===== src/rtl/gameboard_pkg.sv =====
// rtl/gameboard_pkg.sv - shared go encodings, board widths and move-input helpers
package gameboard_pkg;

  localparam int BOARD_W = 64;
  localparam int STATE_W = 6;
  localparam logic [9:0] MOVE_COUNT_MAX = 10'd1023;

  typedef enum logic [2:0] {
    GO_NONE  = 3'b000,
    GO_UP    = 3'b001,
    GO_DOWN  = 3'b010,
    GO_LEFT  = 3'b011,
    GO_RIGHT = 3'b100
  } goCode_e;

  typedef enum logic {
    READY = 1'b0,
    GAP   = 1'b1
  } moveState_e;

  // Fixed priority when several presses land in the same cycle.
  function automatic goCode_e pickMove(input logic up, input logic down,
                                       input logic left, input logic right);
    if (up)         return GO_UP;
    else if (down)  return GO_DOWN;
    else if (left)  return GO_LEFT;
    else if (right) return GO_RIGHT;
    else            return GO_NONE;
  endfunction

endpackage


===== src/rtl/key_debounce.sv =====
// rtl/key_debounce.sv - 2-flop synchroniser, counter debounce and press-edge pulse for one button
module key_debounce #(
  parameter int DB_CYCLES = 500000
) (
  input  logic clk,
  input  logic resetn,
  input  logic btn,
  output logic press
);

  localparam int CNT_W = $clog2(DB_CYCLES);
  localparam logic [CNT_W-1:0] CNT_LAST = CNT_W'(DB_CYCLES - 1);

  logic             syncMeta;
  logic             syncLevel;
  logic             dbLevel;
  logic [CNT_W-1:0] dbCount;

  always_ff @(posedge clk or negedge resetn) begin
    if (!resetn) begin
      syncMeta  <= 1'b0;
      syncLevel <= 1'b0;
      dbLevel   <= 1'b0;
      dbCount   <= '0;
      press     <= 1'b0;
    end else begin
      syncMeta  <= btn;
      syncLevel <= syncMeta;
      press     <= 1'b0;
      if (syncLevel != dbLevel) begin
        // Flip only after a full run of mismatching cycles; press fires on rising flips.
        if (dbCount == CNT_LAST) begin
          dbLevel <= syncLevel;
          dbCount <= '0;
          press   <= syncLevel;
        end else begin
          dbCount <= dbCount + 1'b1;
        end
      end else begin
        dbCount <= '0;
      end
    end
  end

endmodule


===== src/rtl/move_input_ctrl.sv =====
// rtl/move_input_ctrl.sv - debounced buttons to one-shot go commands with post-move gap and move counter
module move_input_ctrl
  import gameboard_pkg::*;
#(
  parameter int DB_CYCLES  = 500000,
  parameter int GAP_CYCLES = 4
) (
  input  logic       clk,
  input  logic       resetn,
  input  logic       btn_up,
  input  logic       btn_down,
  input  logic       btn_left,
  input  logic       btn_right,
  input  logic       ifWin,
  output logic [2:0] go,
  output logic       busy,
  output logic [9:0] move_count
);

  localparam int GAP_W = $clog2(GAP_CYCLES + 1);
  localparam logic [GAP_W-1:0] GAP_LAST = GAP_W'(GAP_CYCLES);

  logic [3:0] btnVec;
  logic [3:0] press;

  assign btnVec = {btn_right, btn_left, btn_down, btn_up};

  for (genvar i = 0; i < 4; i++) begin : g_key
    key_debounce #(.DB_CYCLES(DB_CYCLES)) u_key (
      .clk    (clk),
      .resetn (resetn),
      .btn    (btnVec[i]),
      .press  (press[i])
    );
  end

  moveState_e       state;
  moveState_e       stateNext;
  logic [GAP_W-1:0] gapCnt;
  logic [GAP_W-1:0] gapNext;
  goCode_e          sel;
  goCode_e          goNext;
  logic             busyNext;
  logic [9:0]       countNext;

  always_comb begin
    sel       = pickMove(press[0], press[1], press[2], press[3]);
    stateNext = state;
    gapNext   = gapCnt;
    goNext    = GO_NONE;
    busyNext  = 1'b0;
    countNext = move_count;
    case (state)
      READY: begin
        if (!ifWin && (sel != GO_NONE)) begin
          goNext    = sel;
          stateNext = GAP;
          gapNext   = '0;
          if (move_count != MOVE_COUNT_MAX) countNext = move_count + 10'd1;
        end
      end
      GAP: begin
        // The go cycle itself is spent in GAP, followed by GAP_CYCLES busy cycles.
        if (gapCnt == GAP_LAST) begin
          stateNext = READY;
        end else begin
          gapNext  = gapCnt + 1'b1;
          busyNext = 1'b1;
        end
      end
      default: stateNext = READY;
    endcase
  end

  always_ff @(posedge clk or negedge resetn) begin
    if (!resetn) begin
      state      <= READY;
      gapCnt     <= '0;
      go         <= GO_NONE;
      busy       <= 1'b0;
      move_count <= '0;
    end else begin
      state      <= stateNext;
      gapCnt     <= gapNext;
      go         <= goNext;
      busy       <= busyNext;
      move_count <= countNext;
    end
  end

endmodule


===== config.mk =====
export PLATFORM = ihp-sg13g2
export DESIGN_NAME = move_input_ctrl
export DESIGN_NICKNAME = d
export VERILOG_FILES = /design/src/rtl/gameboard_pkg.sv /design/src/rtl/key_debounce.sv /design/src/rtl/move_input_ctrl.sv
export SDC_FILE = /design/constraint.sdc
export NUM_CORES = 1
export LEC_CHECK = 0
export CORE_MARGIN = 25
export CORE_UTILIZATION = 45
export DETAILED_ROUTE_END_ITERATION = 8
export DONT_BUFFER_PORTS = 1
export SLEW_MARGIN = 40
export SYNTH_ARGS = -nofsm -noshare
export SYNTH_HDL_FRONTEND = slang
export SYNTH_SLANG_ARGS = --single-unit

===== constraint.sdc =====
create_clock -name clk -period 3 [get_ports clk]
set_input_delay 0 -clock clk [delete_from_list [all_inputs] [get_ports clk]]
set_output_delay 0 -clock clk [all_outputs]
set_load 0.05 [all_outputs]

==> results of run 1 <==
## cells by family after synthesis
kind of cell           share of synthesized area [%]
AND/OR/NAND/NOR                                 25.1
flip-flops                                      54.8
buffers and inverters                           4.68
XOR/XNOR                                        8.11
AO/OA/AOI/OAI                                   5.53
multiplexers                                    1.84
## routing by layer
layer	vias up	wire (microns)	track usage (%)
Metal5	-	0	0
Metal4	0	275	0.0339
Metal3	61	5920	7.31
Metal2	1811	8130	12.9
Metal1	2038	-	-
## layout by cell type, fill, tap and decap left out, types with 6 or more instances in the layout
cell type	n
sg13g2_or3_1	8
sg13g2_nor2b_1	7
sg13g2_xor2_1	26
sg13g2_a221oi_1	13
sg13g2_a21oi_1	14
sg13g2_o21ai_1	21
sg13g2_dfrbpq_1	110
sg13g2_nand3_1	32
sg13g2_dlygate4sd3_1	6
sg13g2_and4_1	13
sg13g2_nand2b_1	9
sg13g2_mux2_1	10
sg13g2_buf_1	30
sg13g2_inv_1	27
sg13g2_nor4_1	23
sg13g2_nor3_1	22
sg13g2_nor2_1	56
sg13g2_and2_1	12
sg13g2_xnor2_1	29
sg13g2_buf_16	16
sg13g2_nand2_1	27
sg13g2_nand4_1	28
## worst max-delay path, stage by stage, from the launching register on
cell	delay (ns)
sg13g2_dfrbpq_1	0.24
sg13g2_nand4_1	0.29
sg13g2_nor4_1	0.43
sg13g2_mux2_1	0.24
sg13g2_nor4_1	0.12
## stage by stage
stage | setup slack, ns | cells | utilization [%] | area (sq um)
after floorplan | 1.74 | 548 | - | 9840
after global placement | 1.60 | 520 | 45.4 | 9600
after detailed placement | 1.56 | 520 | 45.4 | 9600
after CTS | 0.158 | 545 | 49.4 | 10500
after global routing | 1.40 | 563 | 50.0 | 10600
final | 1.53 | 563 | 50.0 | 10600
## report_power, final
part	switching (mW)	internal [mW]	total, mW
combinational	0.0375	0.0197	0.0573
clock	0.401	0.800	1.20
sequential	0.0195	2.00	2.02
## flip-flops by register name, indices dropped and copies added, names as in the netlist
| signal | flops |
|---|---|
| busy | 1 |
| g_key.u_key.dbCount | 76 |
| g_key.u_key.dbLevel | 4 |
| g_key.u_key.press | 4 |
| g_key.u_key.syncLevel | 4 |
| g_key.u_key.syncMeta | 4 |
| gapCnt | 3 |
| go | 3 |
| move_count | 10 |
| state | 1 |
## area by class of cell
class	count	area, sq um	area share (%)
inverters	25	136	1.28
multi-input cells	373	3990	37.7
clock inverters	2	10.9	0.103
flip-flops and latches	110	5390	50.9
repair buffers	36	316	2.98
clock buffers	17	749	7.07
## repair_timing
action,CTS,global route
hold endpoints to repair,118,0
hold buffers,6,0
setup buffers,0,0
## how the worst min path moves through the flow
stage                  start                      end  slack (ns)  depth (start not counted)
finish                btn_up  g_key[0].u_key.syncMeta         0.1                          1
floorplan             btn_up  g_key[0].u_key.syncMeta        0.03                          0
global route        btn_down  g_key[1].u_key.syncMeta        0.06                          1
global placement      btn_up  g_key[0].u_key.syncMeta        0.03                          0
CTS                 btn_down  g_key[1].u_key.syncMeta        0.07                          1
detailed placement    btn_up  g_key[0].u_key.syncMeta        0.03                          0
==> load_flow_metrics.sql, run 1 <==
INSERT INTO impl_metrics (metric_group, metric, value, unit) VALUES
('pwr', 'ir_worst_vdd', '3.13', 'mV'),
('pwr', 'power_density', '309', 'nW/um^2'),
('floorplan', 'design.die.area', '39200', 'sq um'),
('timing', 'tightest_slew_margin_relative_to_the_limit', '83.5', '%'),
('timing', 'final_hold_viol_count', '0', ''),
('routing', 'detailedRoute.firstIterationViolations', '150', ''),
('synth', 'synth.largest_area_cell', 'sg13g2_dfrbpq_1', ''),
('timing', 'skew', '0.00616', 'ns'),
('synth', 'syn_area', '9840', 'sq um'),
('routing', 'ant_nets', '0', ''),
('layout', 'area_growth', '7.63', '%'),
('critical_path', 'critical_path_class', 'register to register', ''),
('routing', 'via_per_inst', '6.94', ''),
('layout', 'layout-drive-gt1-share', '3.55', '%'),
('routing', 'detailedRoute.firstPassIterationCount', '4', ''),
('timing', 'totalNegativeSetupSlack', '0', 'ns'),
('outcome', 'result_of_the_run', 'complete, but fails checks', ''),
('floorplan', 'core_area', '21200', 'sq um'),
('routing', 'drt-wirelength-per-cell', '25.4', 'microns'),
('synth', 'ys_ff_latch', '110', ''),
('critical_path', 'cp_data_required_time', '3.15', 'ns'),
('critical_path', 'cp-startpoint', 'g_key[0].u_key.dbCount[0]', ''),
('pwr', 'finalPower', '3.28', 'mW'),
('synth', 'yosys_warnings', '1', ''),
('critical_path', 'setup.worst_path.start_class', 'register', ''),
('floorplan', 'floorplan.die.width', '198', 'microns'),
('pwr', 'leakage', '717', 'nW'),
('timing', 'final.min_clock_period', '1.47', 'ns'),
('outcome', 'failed_checks', 'max-fanout violations', ''),
('critical_path', 'worst-r2r-cell-count', '4', ''),
('cts', 'tritoncts', 'done', ''),
('critical_path', 'worstPathMaxFanout', '6', ''),
('layout', 'nets', '570', ''),
('global_route', 'grt_remaining_overflow', '0', ''),
('global_route', 'via_count_of_the_first_global_routing_pass', '3870', ''),
('synth', 'synth.distinct_cells', '29', ''),
('worst_hold_path', 'hold_path.class', 'primary input to register', ''),
('routing', 'wl', '14.3', 'mm'),
('floorplan', 'floorplan.die.height', '198', 'microns'),
('critical_path', 'critical_path_arrival', '1.62', 'ns'),
('floorplan', 'initial_cell_density_of_the_core', '46.5', '%'),
('timing', 'unrepaired_setup_endpoints_after_global_routing', 'no', ''),
('critical_path', 'worst_r2r_src', 'g_key[0].u_key.dbCount[0]', ''),
('flow_run', 'maxCapViolations', '0', ''),
('critical_path', 'crit_path_end_kind', 'register', ''),
('floorplan', 'pin_count', '21', ''),
('routing', 'dr_total_vias', '3910', ''),
('timing', 'timing.final.setup_violations', '0', ''),
('critical_path', 'setup.reg_to_reg.worst_slack', '1.53', 'ns'),
('cts', 'cts_sinks', '110', ''),
('synth', 'synth_sequential_area_ratio', '54.8', '%'),
('synth', 'average_size_of_a_mapped_cell', '18.0', 'sq um'),
('place', 'portBuffers', '0', ''),
('global_route', 'first_pass_grt_wire_length', '23.0', 'mm'),
('synth', 'most_repeated_cell_in_the_gate_level_netlist_after_synthesis', 'sg13g2_dfrbpq_1', ''),
('floorplan', 'placementRows', '38', ''),
('layout', 'filler_cell_count', '1158', ''),
('global_route', 'largest_net_degree_at_the_start_of_global_routing', '111', ''),
('synth', 'gate_count_post_synth', '548', ''),
('timing', 'fin_worst_hold_slack', '0.0983', 'ns'),
('timing', 'worstMarginPinSlew', '0.413', 'ns'),
('synth', 'postSynth.topFlopCell', 'sg13g2_dfrbpq_1', ''),
('critical_path', 'worstSetupEndpoint', 'g_key[0].u_key.dbCount[17]', ''),
('synth', 'synth_area_leaders', 'sg13g2_dfrbpq_1 55%, sg13g2_xnor2_1 4.3%, sg13g2_nor2_1 4.1%', ''),
('timing', 'max_fanout_violation_count', '1', ''),
('place', 'dp_hpwl', '9.37', 'mm'),
('routing', 'post-route-drc-count', '0', ''),
('synth', 'yosysTopAreaCellShare', '54.8', '%'),
('cts', 'clk_latency', '0.30', 'ns'),
('place', 'gp_congestion', '0.468', ''),
('layout', 'insertedDiodeCount', '0', '');
Power figures use the tool's default switching activity.
==> run 2, diff against run 1 <==
ABC_AREA = 1   (was not set)
clock period = 1.5 ns   (was 3 ns; I/O delays follow)
==> run 2 against run 1 <==
  * The flow finishes with violations (max-fanout violations, negative setup slack)
  * Die area shrank 8.6%
  * Combinational power grew to 3.1 times the previous value
  * Non-clock buffer count grew 78
  * Core utilization grew 6.5 points
  * Clock-buffer cell count grew 13
  * Critical path depth grew 15
  * Final area grew 0.72%
  * Critical path type unchanged
  * Largest power group unchanged
  * Highest routed layer unchanged
==> load_flow_metrics.sql, run 2 <==
INSERT INTO impl_metrics (metric_group, metric, value, unit) VALUES
('outcome', 'result_of_the_run', 'complete, but fails checks', ''),
('outcome', 'failed_checks', 'max-fanout violations, negative setup slack', ''),
('critical_path', 'critical_path_arrival', '1.68', 'ns'),
('layout', 'filler_cell_count', '987', ''),
('pwr', 'pwr-share-clk', '37.1', '%'),
('pwr', 'pwr-share-comb', '2.6', '%'),
('synth', 'yosys_warnings', '1', ''),
('critical_path', 'worst_r2r_src', 'g_key[1].u_key.dbCount[1]', ''),
('critical_path', 'setup.worst_path.start_class', 'register', ''),
('layout', 'regMostFlops', 'g_key.u_key.dbCount', ''),
('floorplan', 'floorplan.die.height', '189', 'microns'),
('floorplan', 'initial_cell_density_of_the_core', '46.2', '%'),
('critical_path', 'worstSetupEndpoint', 'g_key[1].u_key.dbCount[6]', ''),
('synth', 'synth.net_count', '519', ''),
('global_route', 'first_pass_grt_wire_length', '20.3', 'mm'),
('synth', 'average_size_of_a_mapped_cell', '17.0', 'sq um'),
('timing', 'totalNegativeSetupSlack', '-0.0417', 'ns'),
('layout', 'most_frequent_cells_in_the_layout', '114 x sg13g2_buf_1, 100 x sg13g2_dfrbpq_1, 90 x sg13g2_nor2_1, 79 x sg13g2_inv_1, 64 x sg13g2_nor3_1', ''),
('global_route', 'grt_remaining_overflow', '0', ''),
('pwr', 'finalPower', '6.82', 'mW'),
('timing', 'max_fanout_violation_count', '3', ''),
('cts', 'clk_transition_reported_paths', '0.03', 'ns'),
('pwr', 'power_density', '639', 'nW/um^2'),
('layout', 'largest_reg_flops', '76', ''),
('place', 'gp_congestion', '0.498', ''),
('pwr', 'ir_worst_vdd', '12.5', 'mV'),
('timing', 'timing.final.setup_violations', '4', ''),
('synth', 'synth.distinct_cells', '25', ''),
('global_route', 'globalRoutemetal3Util', '7.21', '%'),
('layout', 'reg_top3', 'g_key.u_key.dbCount: 76 flops, move_count: 10 flops', ''),
('critical_path', 'setup.reg_to_reg.worst_slack', '-0.02', 'ns'),
('layout', 'nets', '648', ''),
('cts', 'clock_path_buffers', '2', ''),
('layout', 'area_growth', '22.4', '%'),
('timing', 'final.min_clock_period', '1.52', 'ns'),
('routing', 'drt-wirelength-per-cell', '20.0', 'microns'),
('critical_path', 'worst-r2r-cell-count', '19', ''),
('routing', 'routed-wl-metal4', '448', 'microns'),
('synth', 'gate_count_post_synth', '512', ''),
('floorplan', 'design.die.area', '35800', 'sq um'),
('layout', 'finish.utilization', '56.5', '%'),
('place', 'postPlaceCellArea', '8980', 'sq um'),
('critical_path', 'family_with_the_most_delay_on_the_worst_path', 'buffers and inverters', ''),
('timing', 'slew_viol_final', '0', ''),
('layout', 'final_common_cell', 'sg13g2_buf_1', ''),
('pwr', 'power_report.internal_total', '5.82', 'mW'),
('timing', 'final_clock_period_utilization_by_the_worst_path', '101', '%'),
('global_route', 'via_count_of_the_first_global_routing_pass', '3551', ''),
('floorplan', 'placementRows', '36', ''),
('floorplan', 'floorplan.die.width', '189', 'microns'),
('worst_hold_path', 'hold_path.class', 'primary input to register', ''),
('cts', 'cts_root_buf', 'sg13g2_buf_8', ''),
('synth', 'syn_area', '8720', 'sq um'),
('routing', 'wl', '13.1', 'mm'),
('timing', 'skew', '0.0145', 'ns'),
('routing', 'wl_metal2', '7.38', 'mm'),
('cts', 'cts_sinks', '110', ''),
('cts', 'cts-buffers-inserted', '17', ''),
('routing', 'via_per_inst', '5.72', ''),
('cts', 'tritoncts', 'done', ''),
('critical_path', 'cp_data_required_time', '1.66', 'ns'),
('critical_path', 'most_repeated_library_cell_on_the_critical_path', 'sg13g2_buf_1', ''),
('critical_path', 'critPathMaxStageDelay', '0.19', 'ns'),
('routing', 'post-route-drc-count', '0', ''),
('routing', 'detailroute.wirelength.metal3', '5.28', 'mm'),
('floorplan', 'pin_count', '21', ''),
('place', 'placed_cells', '543', ''),
('critical_path', 'crit_path_end_kind', 'register', ''),
('global_route', 'antenna_found_initial', '0', ''),
('critical_path', 'critical_path.cell_chain', 'nand2_2 > nor2b_2 > nand2_2 > nor2_2 > nand2_2 > buf_1 > buf_1 > buf_1 > buf_1 > buf_1 > buf_1 > buf_1 > buf_1 > buf_1 > buf_1 > buf_1 > inv_1 > nor2_1 > nor3_1', ''),
('synth', 'synth_sequential_area_ratio', '61.8', '%'),
('floorplan', 'tap-cell-count', '0', ''),
('layout', 'insertedDiodeCount', '0', ''),
('pwr', 'swShare', '14.6', '%'),
('cts', 'cts_htree_levels', '4', ''),
('routing', 'dr_total_vias', '3744', ''),
('critical_path', 'cp-startpoint', 'g_key[1].u_key.dbCount[1]', ''),
('place', 'dp_hpwl', '7.96', 'mm'),
('synth', 'postSynth.topFlopCell', 'sg13g2_dfrbpq_1', ''),
('critical_path', 'count_of_cell_instances_traversed_by_the_critical_path', '19', ''),
('layout', 'layout-drive-gt1-share', '15.6', '%'),
('layout', 'stdcell_count', '654', ''),
('layout', 'stdcell_area', '10700', 'sq um'),
('critical_path', 'slowest_stage_cell_cp', 'sg13g2_dfrbpq_2', ''),
('timing', 'unrepaired_setup_endpoints_after_global_routing', 'yes', ''),
('timing', 'postLayoutSetupSlackWorst', '-0.0183', 'ns'),
('synth', 'ys_ff_latch', '110', ''),
('timing', 'worstMarginPinSlew', '0.761', 'ns'),
('routing', 'detailedRoute.firstIterationViolations', '182', ''),
('synth', 'synth_area_leaders', 'sg13g2_dfrbpq_1 62%, sg13g2_nor2_1 8.2%, sg13g2_nor3_1 7.6%', ''),
('synth', 'yosysTopAreaCellShare', '61.8', '%'),
('synth', 'most_repeated_cell_in_the_gate_level_netlist_after_synthesis', 'sg13g2_dfrbpq_1', ''),
('floorplan', 'core_area', '18900', 'sq um'),
('synth', 'synth.largest_area_cell', 'sg13g2_dfrbpq_1', ''),
('critical_path', 'critical_path_class', 'register to register', ''),
('cts', 'clk_latency', '0.30', 'ns'),
('global_route', 'use_metal2', '11.9', '%'),
('pwr', 'share_seq_of_total_power', '60.3', '%'),
('flow_run', 'maxCapViolations', '0', ''),
('critical_path', 'worstPathMaxFanout', '2', ''),
('synth', 'leading_cell_types_by_count_after_synthesis', '110 x sg13g2_dfrbpq_1, 99 x sg13g2_nor2_1, 81 x sg13g2_inv_1, 73 x sg13g2_nor3_1, 40 x sg13g2_nand2_1', ''),
('routing', 'ant_nets', '0', ''),
('pwr', 'leakage', '576', 'nW'),
('critical_path', 'regToRegEndpoint', 'g_key[1].u_key.dbCount[6]', ''),
('routing', 'detailedRoute.firstPassIterationCount', '4', ''),
('global_route', 'grt-busiest-layer', 'Metal2', ''),
('global_route', 'grt_util_metal4', '0', '%'),
('timing', 'tightest_slew_margin_relative_to_the_limit', '69.6', '%'),
('timing', 'final_hold_viol_count', '0', ''),
('pwr', 'total_switching_power', '997', 'uW'),
('timing', 'max_freq', '659', 'MHz'),
('place', 'portBuffers', '0', ''),
('global_route', 'grtUsageTotal', '4.64', '%'),
('global_route', 'largest_net_degree_at_the_start_of_global_routing', '111', ''),
('critical_path', 'crit_buf_inv', '12', '');
## run 2: power groups by stage
stage	Combinational (mW)	Clock, mW	Sequential (mW)
2_1_floorplan	0.0799	0	4.14
3_3_place_gp	0.107	0	4.14
3_5_place_dp	0.111	0	4.15
4_1_cts	0.120	2.58	4.11
5_1_grt	0.200	2.69	4.12
6_report	0.177	2.53	4.11
## run 2: cell type report
cell class              instances  area [sq um]  area share [%]
multi-input cells             316          3000            28.2
clock inverters                 2          10.9           0.102
inverters                      82           466            4.37
clock buffers                  30           844            7.91
flip-flops and latches        110          5410            50.7
repair buffers                114           936            8.78
## run 2: metal layers
| metal | part of all wire, % | vias up |
|---|---|---|
| Metal3 | 40 | 84 |
| Metal1 | - | 2009 |
| Metal4 | 3.4 | 0 |
| Metal5 | 0 | - |
| Metal2 | 56 | 1651 |
## run 2: how the worst min path moves through the flow
| stage | from | to | slack (ns) | cells past startpoint |
|---|---|---|---|---|
| global route | btn_right | g_key[3].u_key.syncMeta | 0.05 | 1 |
| finish | btn_up | g_key[0].u_key.syncMeta | 0.09 | 1 |
| global placement | btn_down | g_key[1].u_key.syncMeta | 0.03 | 0 |
| floorplan | btn_up | g_key[0].u_key.syncMeta | 0.03 | 0 |
| detailed placement | btn_down | g_key[1].u_key.syncMeta | 0.03 | 0 |
| CTS | resetn | g_key[1].u_key.dbCount[13] | -0.13 | 0 |
## run 2: kinds of logic (layout without fill, tap and decap cells)
| group | count (synthesis) | count (layout) | share of synthesized area [%] |
|---|---|---|---|
| simple gates | 286 | 286 | 28.8 |
| xor+xnor | 9 | 9 | 1.50 |
| buf+inv | 86 | 228 | 5.60 |
| compound gates | 21 | 21 | 2.25 |
| flops | 110 | 110 | 61.8 |
## run 2: stage by stage
step	setup slack (ns)	hold slack (ns)
3_5_place_dp	-0.0572	0.0325
2_1_floorplan	-0.0425	0.0322
6_report	-0.0183	0.0885
5_1_grt	-0.135	0.0480
4_1_cts	0.00129	-0.127
3_3_place_gp	-0.0167	0.0325
## run 2: what timing repair did
action	CTS	global route
setup endpoints to repair	12	28
setup buffers	9	64
pin swaps	6	19
hold buffers	5	2
gates resized for setup	6	36
endpoints found under the hold margin	116	87
==> run 3, diff against run 2 <==
ABC_AREA = 0   (was 1)
==> run 3 against run 2 <==
  * Clock-buffer cell count shrank 13
  * Via count grew 3.3%
  * Sequential power shrank 2%
  * Core utilization shrank 6.6 points
  * Combinational power shrank 53%
  * Clock skew shrank 0.011 ns
  * Register-to-register slack gained 0.11 ns
  * Critical endpoint is now g_key[2].u_key.dbCount[18]
  * Global-route usage grew 0.35 points
  * Flip-flop and latch count is the same
  * Fmax grew 8.0%
  * Setup slack gained 0.11 ns
  * The flow finishes with violations (negative hold slack, max-fanout violations)
  * Worst hold slack lost 0.28 ns
==> load_flow_metrics.sql, run 3 (synthesis results as in run 1) <==
INSERT INTO impl_metrics (metric_group, metric, value, unit) VALUES
('floorplan', 'design.die.area', '39200', 'sq um'),
('critical_path', 'worst-r2r-cell-count', '4', ''),
('timing', 'fin_worst_hold_slack', '-0.188', 'ns'),
('timing', 'slew_viol_final', '0', ''),
('timing', 'postLayoutSetupSlackWorst', '0.0947', 'ns'),
('layout', 'finish.utilization', '49.9', '%'),
('floorplan', 'initial_cell_density_of_the_core', '46.5', '%'),
('critical_path', 'worst_r2r_src', 'g_key[2].u_key.dbCount[0]', ''),
('timing', 'final.min_clock_period', '1.41', 'ns'),
('timing', 'max_fanout_violation_count', '1', ''),
('global_route', 'first_pass_grt_wire_length', '23.3', 'mm'),
('flow_run', 'maxCapViolations', '0', ''),
('layout', 'reg_top3', 'g_key.u_key.dbCount: 76 flops, move_count: 10 flops', ''),
('critical_path', 'setup.worst_path.start_class', 'register', ''),
('floorplan', 'tap-cell-count', '0', ''),
('layout', 'stdcell_area', '10600', 'sq um'),
('routing', 'ant_nets', '0', ''),
('pwr', 'share_seq_of_total_power', '61.8', '%'),
('place', 'portBuffers', '0', ''),
('pwr', 'ir_worst_vdd', '10.5', 'mV'),
('timing', 'unrepaired_setup_endpoints_after_global_routing', 'no', ''),
('cts', 'tritoncts', 'done', ''),
('outcome', 'result_of_the_run', 'complete, but fails checks', ''),
('critical_path', 'cp_data_required_time', '1.64', 'ns'),
('place', 'pre_cts_slack', '0.155', 'ns'),
('global_route', 'largest_net_degree_at_the_start_of_global_routing', '111', ''),
('timing', 'tightest_slew_margin_relative_to_the_limit', '83.4', '%'),
('floorplan', 'pin_count', '21', ''),
('routing', 'drt-wirelength-per-cell', '25.3', 'microns'),
('place', 'gp_congestion', '0.468', ''),
('layout', 'insertedDiodeCount', '0', ''),
('pwr', 'total_switching_power', '885', 'uW'),
('cts', 'cts.repair_timing.setup_buffer_count', '0', ''),
('routing', 'wl', '14.2', 'mm'),
('floorplan', 'core_area', '21200', 'sq um'),
('cts', 'cts_htree_levels', '4', ''),
('layout', 'nets', '567', ''),
('critical_path', 'critical_path_arrival', '1.55', 'ns'),
('pwr', 'swShare', '13.6', '%'),
('critical_path', 'regToRegEndpoint', 'g_key[2].u_key.dbCount[18]', ''),
('pwr', 'power_report.internal_total', '5.63', 'mW'),
('layout', 'largest_reg_flops', '76', ''),
('pwr', 'pwr-share-comb', '1.3', '%'),
('floorplan', 'placementRows', '38', ''),
('routing', 'detailedRoute.firstPassIterationCount', '4', ''),
('outcome', 'failed_checks', 'negative hold slack, max-fanout violations', ''),
('place', 'postPlaceCellArea', '9720', 'sq um'),
('global_route', 'grt_remaining_overflow', '0', ''),
('place', 'dp_hpwl', '9.82', 'mm'),
('cts', 'post_cts_resized', '0', ''),
('layout', 'area_growth', '7.32', '%'),
('timing', 'timing.final.setup_violations', '0', ''),
('timing', 'max_freq', '712', 'MHz'),
('routing', 'routed-wl-metal4', '323', 'microns'),
('routing', 'post-route-drc-count', '0', ''),
('routing', 'detailedRoute.firstIterationViolations', '222', ''),
('cts', 'cts-buffers-inserted', '17', ''),
('critical_path', 'crit_path_end_kind', 'register', ''),
('timing', 'final_clock_period_utilization_by_the_worst_path', '93.7', '%'),
('pwr', 'leakage', '721', 'nW'),
('pwr', 'pwr-share-clk', '37.0', '%'),
('timing', 'skew', '0.00306', 'ns'),
('critical_path', 'worstPathMaxFanout', '7', ''),
('global_route', 'via_count_of_the_first_global_routing_pass', '3929', ''),
('timing', 'worstMarginPinSlew', '0.417', 'ns'),
('layout', 'final_common_cell', 'sg13g2_dfrbpq_1', ''),
('critical_path', 'critical_path_class', 'register to register', ''),
('cts', 'clk_latency', '0.29', 'ns'),
('global_route', 'grtUsageTotal', '4.99', '%'),
('timing', 'totalNegativeSetupSlack', '0', 'ns'),
('timing', 'final_hold_viol_count', '110', ''),
('pwr', 'power_density', '617', 'nW/um^2'),
('floorplan', 'floorplan.die.height', '198', 'microns'),
('global_route', 'antenna_found_initial', '0', ''),
('layout', 'layout-drive-gt1-share', '3.57', '%'),
('critical_path', 'setup.reg_to_reg.worst_slack', '0.09', 'ns'),
('cts', 'cts_root_buf', 'sg13g2_buf_8', ''),
('cts', 'clock_path_buffers', '2', ''),
('layout', 'most_frequent_cells_in_the_layout', '110 x sg13g2_dfrbpq_1, 56 x sg13g2_nor2_1, 32 x sg13g2_nand3_1, 29 x sg13g2_xnor2_1', ''),
('cts', 'clk_transition_reported_paths', '0.03', 'ns'),
('routing', 'detailroute.wirelength.metal3', '5.94', 'mm'),
('routing', 'wl_metal2', '7.91', 'mm'),
('worst_hold_path', 'hold_path.class', 'primary input to async pin', ''),
('routing', 'dr_total_vias', '3868', ''),
('routing', 'via_per_inst', '6.91', ''),
('floorplan', 'floorplan.die.width', '198', 'microns'),
('cts', 'cts_sinks', '110', ''),
('cts', 'cts-hold-fix-buffers', '5', ''),
('layout', 'regMostFlops', 'g_key.u_key.dbCount', '');
## run 3: cell count changes in the layout (fill, tap and decap cells not counted), moves of 20 or more
cell	change
sg13g2_buf_1	-86
sg13g2_inv_1	-52
sg13g2_nor3_1	-42
sg13g2_nor2_1	-34
sg13g2_xnor2_1	+24
sg13g2_nand3_1	+23
sg13g2_xor2_1	+22
sg13g2_nand2_2	-20
## run 3: worst max-delay path, cell delays in order, from the launching register on
cell	delay (ns)
sg13g2_dfrbpq_1	0.23
sg13g2_nand4_1	0.27
sg13g2_nor4_2	0.38
sg13g2_nand4_1	0.19
sg13g2_a221oi_1	0.18
## run 3: power groups by stage
| stage | Clock, mW | Combinational (mW) | Sequential (mW) |
|---|---|---|---|
| final | 2.41 | 0.0831 | 4.02 |
| after global placement | 0 | 0.0746 | 4.06 |
| after global routing | 2.57 | 0.0923 | 4.02 |
| after CTS | 2.46 | 0.0847 | 4.02 |
| after detailed placement | 0 | 0.0759 | 4.06 |
| after floorplan | 0 | 0.0560 | 4.07 |
## run 3: metal layers
metal   part of all wire, %  global-route usage (%)  vias up
Metal1                    -                       -     2026
Metal2                   56                    12.8     1778
Metal3                   42                    7.75       64
Metal4                  2.3                       0        0
Metal5                    0                       0        -
## run 3: stage by stage
step                total power [mW]  std cells
floorplan                       4.12        548
global placement                4.13        536
detailed placement              4.14        536
CTS                             6.57        560
global route                    6.69        560
finish                          6.52        560
## run 3: worst max path at each step
| stage | from | to | slack, ns | cells past startpoint |
|---|---|---|---|---|
| 6_report | g_key[2].u_key.dbCount[0] | g_key[2].u_key.dbCount[18] | 0.09 | 4 |
| 2_1_floorplan | move_count[1] | move_count[8] | 0.24 | 4 |
| 3_3_place_gp | g_key[2].u_key.dbCount[0] | g_key[2].u_key.dbLevel | 0.21 | 4 |
| 3_5_place_dp | g_key[2].u_key.dbCount[0] | g_key[2].u_key.dbCount[17] | 0.15 | 4 |
| 5_1_grt | g_key[2].u_key.dbCount[0] | g_key[2].u_key.dbCount[18] | 0.03 | 4 |
| 4_1_cts | g_key[2].u_key.dbCount[0] | g_key[2].u_key.dbCount[18] | 0.15 | 4 |
## run 3: area by class of cell
| cell class | instances | area [sq um] |
|---|---|---|
| Timing Repair Buffer | 33 | 285 |
| Clock inverter | 2 | 10.9 |
| Fill cell | 1151 | 10600 |
| Multi-Input combinational cell | 373 | 3990 |
| Clock buffer | 17 | 749 |
| Inverter | 25 | 136 |
| Sequential cell | 110 | 5390 |
